### src/rtl/serial_frame_decoder_if.sv
// Frame output handshake bundle for serial_frame_decoder.
// frm_perr exists only when PARITY_CHK_EN is defined.
interface serial_frame_decoder_if #(
    parameter int unsigned CMD_W  = 8,
    parameter int unsigned ADDR_W = 24,
    parameter int unsigned DATA_W = 32
);
    logic              frm_valid;
    logic              frm_ready;
    logic [CMD_W-1:0]  frm_cmd;
    logic [ADDR_W-1:0] frm_addr;
    logic [DATA_W-1:0] frm_data;
`ifdef PARITY_CHK_EN
    logic              frm_perr;
`endif

    modport master (
        input  frm_ready,
        output frm_valid,
        output frm_cmd,
        output frm_addr,
`ifdef PARITY_CHK_EN
        output frm_perr,
`endif
        output frm_data
    );

    modport slave (
        output frm_ready,
        input  frm_valid,
        input  frm_cmd,
        input  frm_addr,
`ifdef PARITY_CHK_EN
        input  frm_perr,
`endif
        input  frm_data
    );
endinterface

### src/rtl/serial_frame_decoder.sv
// Single-lane serial CMD/ADDR/DATA frame decoder with a valid/ready output register.
// Define PARITY_CHK_EN to add a trailing even-parity bit and the frm_perr output.
module serial_frame_decoder #(
    parameter int unsigned CMD_W     = 8,
    parameter int unsigned ADDR_W    = 24,
    parameter int unsigned DATA_W    = 32,
    parameter bit          MSB_FIRST = 1'b1,
    parameter int unsigned CNT_W     = 16
) (
    input  logic                   clk,
    input  logic                   rst,
    input  logic                   sin,
    input  logic                   clr_ovf,
    serial_frame_decoder_if.master frm,
    output logic                   ovf,
    output logic                   busy,
    output logic [CNT_W-1:0]       frame_cnt
);
    typedef enum logic [2:0] {StIdle, StCmd, StAddr, StData, StPar} state_e;

    state_e            state_q, state_d;
    logic              sin_q;
    logic [6:0]        bit_cnt_q, bit_cnt_d;
    logic [CMD_W-1:0]  cmd_sr_q, cmd_sr_d, cmd_shift;
    logic [ADDR_W-1:0] addr_sr_q, addr_sr_d, addr_shift;
    logic [DATA_W-1:0] data_sr_q, data_sr_d, data_shift, load_data;
    logic              par_q, par_d;
    logic              sop, last_bit, load, drop;

    logic              valid_q, valid_d;
    logic [CMD_W-1:0]  cmd_q, cmd_d;
    logic [ADDR_W-1:0] addr_q, addr_d;
    logic [DATA_W-1:0] data_q, data_d;
    logic              perr_q, perr_d;
    logic              ovf_q, ovf_d;
    logic [CNT_W-1:0]  cnt_q, cnt_d;

    // sin_q resets low so a line held low through reset cannot fake a falling edge.
    assign sop = (state_q == StIdle) && sin_q && !sin;

    always_comb begin
        if (MSB_FIRST) begin
            cmd_shift  = (cmd_sr_q << 1) | CMD_W'(sin);
            addr_shift = (addr_sr_q << 1) | ADDR_W'(sin);
            data_shift = (data_sr_q << 1) | DATA_W'(sin);
        end else begin
            cmd_shift  = (cmd_sr_q >> 1) | (CMD_W'(sin) << (CMD_W - 1));
            addr_shift = (addr_sr_q >> 1) | (ADDR_W'(sin) << (ADDR_W - 1));
            data_shift = (data_sr_q >> 1) | (DATA_W'(sin) << (DATA_W - 1));
        end
    end

    always_comb begin
        state_d   = state_q;
        bit_cnt_d = bit_cnt_q;
        cmd_sr_d  = cmd_sr_q;
        addr_sr_d = addr_sr_q;
        data_sr_d = data_sr_q;
        par_d     = par_q;
        last_bit  = 1'b0;
        unique case (state_q)
            StIdle: begin
                if (sop) begin
                    state_d   = StCmd;
                    bit_cnt_d = '0;
                    par_d     = 1'b0;
                end
            end
            StCmd: begin
                cmd_sr_d = cmd_shift;
                par_d    = par_q ^ sin;
                if (bit_cnt_q == 7'(CMD_W - 1)) begin
                    state_d   = StAddr;
                    bit_cnt_d = '0;
                end else begin
                    bit_cnt_d = bit_cnt_q + 7'd1;
                end
            end
            StAddr: begin
                addr_sr_d = addr_shift;
                par_d     = par_q ^ sin;
                if (bit_cnt_q == 7'(ADDR_W - 1)) begin
                    state_d   = StData;
                    bit_cnt_d = '0;
                end else begin
                    bit_cnt_d = bit_cnt_q + 7'd1;
                end
            end
            StData: begin
                data_sr_d = data_shift;
                par_d     = par_q ^ sin;
                if (bit_cnt_q == 7'(DATA_W - 1)) begin
                    bit_cnt_d = '0;
`ifdef PARITY_CHK_EN
                    state_d   = StPar;
`else
                    state_d   = StIdle;
                    last_bit  = 1'b1;
`endif
                end else begin
                    bit_cnt_d = bit_cnt_q + 7'd1;
                end
            end
`ifdef PARITY_CHK_EN
            StPar: begin
                state_d  = StIdle;
                last_bit = 1'b1;
            end
`endif
            default: state_d = StIdle;
        endcase
    end

    // On the last DATA bit the field register has not yet absorbed that bit.
    assign load_data = (state_q == StData) ? data_shift : data_sr_q;
    assign load      = last_bit && (!valid_q || frm.frm_ready);
    assign drop      = last_bit && !load;

    always_comb begin
        valid_d = valid_q;
        cmd_d   = cmd_q;
        addr_d  = addr_q;
        data_d  = data_q;
        perr_d  = perr_q;
        cnt_d   = cnt_q;
        ovf_d   = ovf_q;
        if (load) begin
            valid_d = 1'b1;
            cmd_d   = cmd_sr_q;
            addr_d  = addr_sr_q;
            data_d  = load_data;
            perr_d  = par_q ^ sin;
            cnt_d   = cnt_q + 1'b1;
        end else if (valid_q && frm.frm_ready) begin
            valid_d = 1'b0;
        end
        if (drop) begin
            ovf_d = 1'b1;
        end else if (clr_ovf) begin
            ovf_d = 1'b0;
        end
    end

    always_ff @(posedge clk or negedge rst) begin
        if (!rst) begin
            state_q   <= StIdle;
            sin_q     <= 1'b0;
            bit_cnt_q <= '0;
            cmd_sr_q  <= '0;
            addr_sr_q <= '0;
            data_sr_q <= '0;
            par_q     <= 1'b0;
            valid_q   <= 1'b0;
            cmd_q     <= '0;
            addr_q    <= '0;
            data_q    <= '0;
            perr_q    <= 1'b0;
            ovf_q     <= 1'b0;
            cnt_q     <= '0;
        end else begin
            state_q   <= state_d;
            sin_q     <= sin;
            bit_cnt_q <= bit_cnt_d;
            cmd_sr_q  <= cmd_sr_d;
            addr_sr_q <= addr_sr_d;
            data_sr_q <= data_sr_d;
            par_q     <= par_d;
            valid_q   <= valid_d;
            cmd_q     <= cmd_d;
            addr_q    <= addr_d;
            data_q    <= data_d;
            perr_q    <= perr_d;
            ovf_q     <= ovf_d;
            cnt_q     <= cnt_d;
        end
    end

    assign frm.frm_valid = valid_q;
    assign frm.frm_cmd   = cmd_q;
    assign frm.frm_addr  = addr_q;
    assign frm.frm_data  = data_q;
`ifdef PARITY_CHK_EN
    assign frm.frm_perr  = perr_q;
`endif
    assign ovf           = ovf_q;
    assign busy          = (state_q != StIdle);
    assign frame_cnt     = cnt_q;
endmodule
### src/flat_wrapper.sv
// flat-port wrapper written by rule: the top's interface ports become plain ports
module serial_frame_decoder_flat 
#(
    parameter int unsigned CMD_W     = 8,
    parameter int unsigned ADDR_W    = 24,
    parameter int unsigned DATA_W    = 32,
    parameter bit          MSB_FIRST = 1'b1,
    parameter int unsigned CNT_W     = 16
)
  (clk, rst, sin, clr_ovf, ovf, busy, frame_cnt, frm_frm_ready, frm_frm_valid, frm_frm_cmd, frm_frm_addr, frm_frm_data);
  serial_frame_decoder_if #(.CMD_W(CMD_W), .ADDR_W(ADDR_W), .DATA_W(DATA_W)) frm_i ();
  input  logic clk;
  input  logic rst;
  input  logic sin;
  input  logic clr_ovf;
  output logic ovf;
  output logic busy;
  output logic [CNT_W-1:0] frame_cnt;
  input wire logic [$bits(frm_i.frm_ready)-1:0] frm_frm_ready;
  output wire logic [$bits(frm_i.frm_valid)-1:0] frm_frm_valid;
  output wire logic [$bits(frm_i.frm_cmd)-1:0] frm_frm_cmd;
  output wire logic [$bits(frm_i.frm_addr)-1:0] frm_frm_addr;
  output wire logic [$bits(frm_i.frm_data)-1:0] frm_frm_data;
  assign frm_i.frm_ready = frm_frm_ready;
  assign frm_frm_valid = frm_i.frm_valid;
  assign frm_frm_cmd = frm_i.frm_cmd;
  assign frm_frm_addr = frm_i.frm_addr;
  assign frm_frm_data = frm_i.frm_data;
  serial_frame_decoder #(.CMD_W(CMD_W), .ADDR_W(ADDR_W), .DATA_W(DATA_W), .MSB_FIRST(MSB_FIRST), .CNT_W(CNT_W)) u_core (.clk(clk), .rst(rst), .sin(sin), .clr_ovf(clr_ovf), .frm(frm_i), .ovf(ovf), .busy(busy), .frame_cnt(frame_cnt));
endmodule
### config.mk
export PLATFORM = asap7
export DESIGN_NAME = serial_frame_decoder_flat
export DESIGN_NICKNAME = d
export VERILOG_FILES = /design/src/rtl/serial_frame_decoder_if.sv /design/src/rtl/serial_frame_decoder.sv /design/src/flat_wrapper.sv
export SDC_FILE = /design/constraint.sdc
export NUM_CORES = 1
export LEC_CHECK = 0
export ABC_AREA = 0
export BUFFER_PORTS_ARGS = -buffer_cell BUFx4_ASAP7_75t_R
export CAP_MARGIN = 20
export CORE_MARGIN = 1.2
export CORE_UTILIZATION = 35
export CORNER = TC
export DETAILED_ROUTE_END_ITERATION = 16
export PLACE_DENSITY = 0.51
export SYNTH_ARGS = -nofsm -noshare
export SYNTH_HDL_FRONTEND = slang
export SYNTH_SLANG_ARGS = --single-unit
### constraint.sdc
# times in ps, capacitances in fF
create_clock -name clk -period 448 [get_ports clk]
set_input_delay 22.4 -clock clk [delete_from_list [all_inputs] [get_ports clk]]
set_output_delay 22.4 -clock clk [all_outputs]
set_load 0.5 [all_outputs]
==> run_results.csv <==
group,metric,value,unit
detailed_routing,via_count,6278,
clocking,tritoncts,"built",
placed_design,post_dp_cell_area,118,µm²
pwr,pwr-share-clk,25.5,%
floorplanning,boundaryPins,88,
global_route,grt_start_max_net_pins,157,
worst_setup_path,cp.required,513,ps
sta,min_period,355,ps
logic_synthesis,synthCells,620,
outcome,violations,"negative hold slack, max-slew violations",
placed_design,io_buffers,87,
global_route,grt_pass1_wl,3010,µm
clocking,numCtsBuffers,17,
floorplanning,fp.dieH,19.3,µm
logic_synthesis,yosysTopAreaCell,"DFFASRHQNx1",
pwr,p_int,955,µW
clocking,cts.hold.buffers_added,11,
floorplanning,start_util,35.4,%
pwr,combPwrFrac,32.3,%
logic_synthesis,synth_cell_type_count,25,
worst_setup_path,crit_type,"register to register",
sta,hold-worst-slack,-3.59,ps
pwr,p_seq_share,42.2,%
sta,rsz0062_at_grt,"false",
detailed_routing,firstDrtPassIters,3,
worst_setup_path,critPathLaunchType,"register",
logic_synthesis,synth.cell_area,99.9,µm²
pwr,peakVddDrop,3070,µV
logic_synthesis,syn_area_per_cell,0.161,µm²
clocking,clock_sinks,156,
worst_setup_path,reg2reg_slack,93,ps
floorplanning,die_w,19.3,µm
floorplanning,fp.dieArea,372,µm²
clocking,cts_root_buf,"BUFx4",
logic_synthesis,synth_top_area_share,59.2,%
placed_design,dp_hpwl,1210,µm
finish,drive_gt1_share,30.5,%
clocking,cts_setup_buffers,0,
finish,nFillCells,1414,
sta,worstMarginPinSlew,782,ps
pwr,power.leakage,95.0,nW
finish,diodes,0,
detailed_routing,wl_m4,120,µm
detailed_routing,wl,1860,µm
clocking,cts_resized,0,
job,cap_viol_max_count,0,
logic_synthesis,ys_seq_area_share,59.2,%
detailed_routing,vias_per_cell,6.23,
detailed_routing,ant_nets,0,
min_path,hold_class,"primary input to async pin",
clocking,clk_latency,85,ps
finish,design_area,124,µm²
detailed_routing,maxUsedRoutingLayer,"M5",
global_route,grt_pass1_vias,5894,
clocking,htreeDepth,4,
logic_synthesis,synthSimpleGateAreaFrac,15.6,%
floorplanning,core_area,282,µm²
logic_synthesis,yosys_register_bits,156,
finish,nNetsFinal,876,
sta,finalClockSkew,7.37,ps
finish,multi_input_area,34.4,µm²
worst_setup_path,endpoint_kind,"register",
sta,post-route-period-util,79.2,%
detailed_routing,wl_m2,772,µm
sta,hold_violations,2,
logic_synthesis,yosys_warnings,1,
finish,ff_latch_area,59.1,µm²
logic_synthesis,synthAdderAreaFrac,0,%
placed_design,place.gp.congestion,0.517,
pwr,p_sw_share,34.8,%
sta,setup_viol,0,
outcome,run_status,"finished with violations",
pwr,power_density,11800,nW/µm²
sta,fmax,2820,MHz
clocking,cts.clk_slew.worst_paths,17,ps
pwr,p_sw,509,µW
detailed_routing,drt_iter0_drc,134,
floorplanning,rows,62,
finish,synthToLayoutAreaGrowth,24.3,%
sta,slew_headroom,-144,%
worst_setup_path,path_max_fanout,35,
logic_synthesis,synth_comb_area_leader,"compound AO/OA/AOI/OAI gates",
sta,slew_violations,141,
logic_synthesis,synth_compound_area_share,16.4,%
sta,timing.setup.tns,0,ps
logic_synthesis,synth_xor_area_share,2.44,%
global_route,grt.total_usage,6.22,%
sta,fin_ws,93.0,ps
clocking,cts_buffer_depth,2,
global_route,globalRouteOverflowTotal,0,
worst_setup_path,critPathArrivalTime,420,ps
detailed_routing,wl_m3,923,µm
logic_synthesis,synthTopCellsByArea,"DFFASRHQNx1 59%, AOI21x1 7.2%, AND2x2 5.9%, OA21x2 4.2%, INVx1 3.9%",
placed_design,dp_slack,98.1,ps
detailed_routing,avgRoutedWirePerCell,1.84,µm
detailed_routing,drc,0,
-- Yosys cell counts --
master / count
XNOR2x1: 2
OAI22x1: 2
OR5x1: 6
NOR3x1: 1
OR3x1: 7
OAI21x1: 4
AND5x1: 2
AO21x1: 41
OA21x2: 41
AND3x1: 31
BUFx2: 30
INVx1: 88
AO32x1: 1
DFFASRHQNx1: 156
OR2x2: 5
BUFx6f: 2
AND2x2: 67
XNOR2x2: 13
NAND2x1: 41
TIEHIx1: 1
OA31x2: 1
OR4x1: 5
NOR2x1: 9
AOI21x1: 62
OA211x2: 2
-- worst max-delay path, stage by stage (launching register included) --
cell and delay, ps:
DFFASRHQNx1 86, OR5x1 66, OR4x1 52, BUFx3 49
OR3x1 44, XNOR2x2 30
-- final timing paths --
| path | start | endpoint | cells past startpoint |
|---|---|---|---|
| max | u_core.bit_cnt_q[0] | u_core.frame_cnt[6] | 5 |
| min | rst | u_core.frame_cnt[15] | 4 |
| max reg2reg | u_core.bit_cnt_q[0] | u_core.frame_cnt[6] | 5 |
| min reg2reg | u_core.data_sr_q[31] | u_core.data_sr_q[31] | 1 |
| max in group asynchronous | rst | u_core.frame_cnt[10] | 4 |
| min in group clk | frm_frm_ready | u_core.ovf | 5 |
-- registers in the layout (all words and copies together) (netlist names) --
name                  flops
u_core.data_sr_q         32
u_core.frm.frm_data      32
u_core.addr_sr_q         24
u_core.frm.frm_addr      24
u_core.frame_cnt         16
u_core.cmd_sr_q           8
u_core.frm.frm_cmd        8
u_core.bit_cnt_q          7
u_core.state_q            2
u_core.frm.frm_valid      1
u_core.ovf                1
u_core.sin_q              1
-- metrics by stage --
| stage | utilization [%] | total power [mW] | hold WS, ps | instances |
|---|---|---|---|---|
| floorplan | - | 0.956 | 1.24 | 775 |
| global placement | 41.8 | 1.10 | 41.4 | 965 |
| detailed placement | 41.8 | 1.10 | 41.3 | 965 |
| CTS | 44.0 | 1.48 | 5.74 | 1008 |
| global route | 44.0 | 1.52 | 3.95 | 1008 |
| finish | 44.0 | 1.46 | -3.59 | 1008 |
-- cells by family after synthesis --
family          after synthesis
flops                       156
buf+inv                     120
simple gates                174
xor+xnor                     15
other cells                   1
compound gates              154
-- layer usage --
metal | track usage (%) | vias up
M3 | 12.4 | 269
M7 | 0 | -
M2 | 14.7 | 3625
M6 | 0 | 0
M5 | 1.46 | 0
M1 | - | 2327
M4 | 1.92 | 57
-- area by class of cell --
class                   count  share of cell area [%]
clock buffers              20                    3.10
clock inverters            12                    1.37
inverters                  88                    3.10
multi-input cells         343                    27.7
flip-flops and latches    156                    47.6
well taps                 124                    2.91
tie cells                 156                    5.50
repair buffers            109                    8.71
-- power groups by stage --
stage / Sequential [mW] / Clock (mW) / Combinational (mW)
finish: 0.618 / 0.373 / 0.473
global route: 0.625 / 0.392 / 0.503
CTS: 0.617 / 0.380 / 0.480
detailed placement: 0.625 / 0 / 0.478
global placement: 0.625 / 0 / 0.474
floorplan: 0.603 / 0 / 0.353
-- cell usage in the layout, fill, tap and decap left out, drive strengths merged, types with 5 or more instances in the layout --
master	n
OA21	41
INV	98
AO21	41
AND2	67
OR5	6
OR4	5
AND3	31
AOI21	62
OR2	5
NAND2	41
DFFASRHQN	156
TIEHI	156
BUF	129
OR3	7
NOR2	9
XNOR2	15
(Power assumes the default switching activity.)
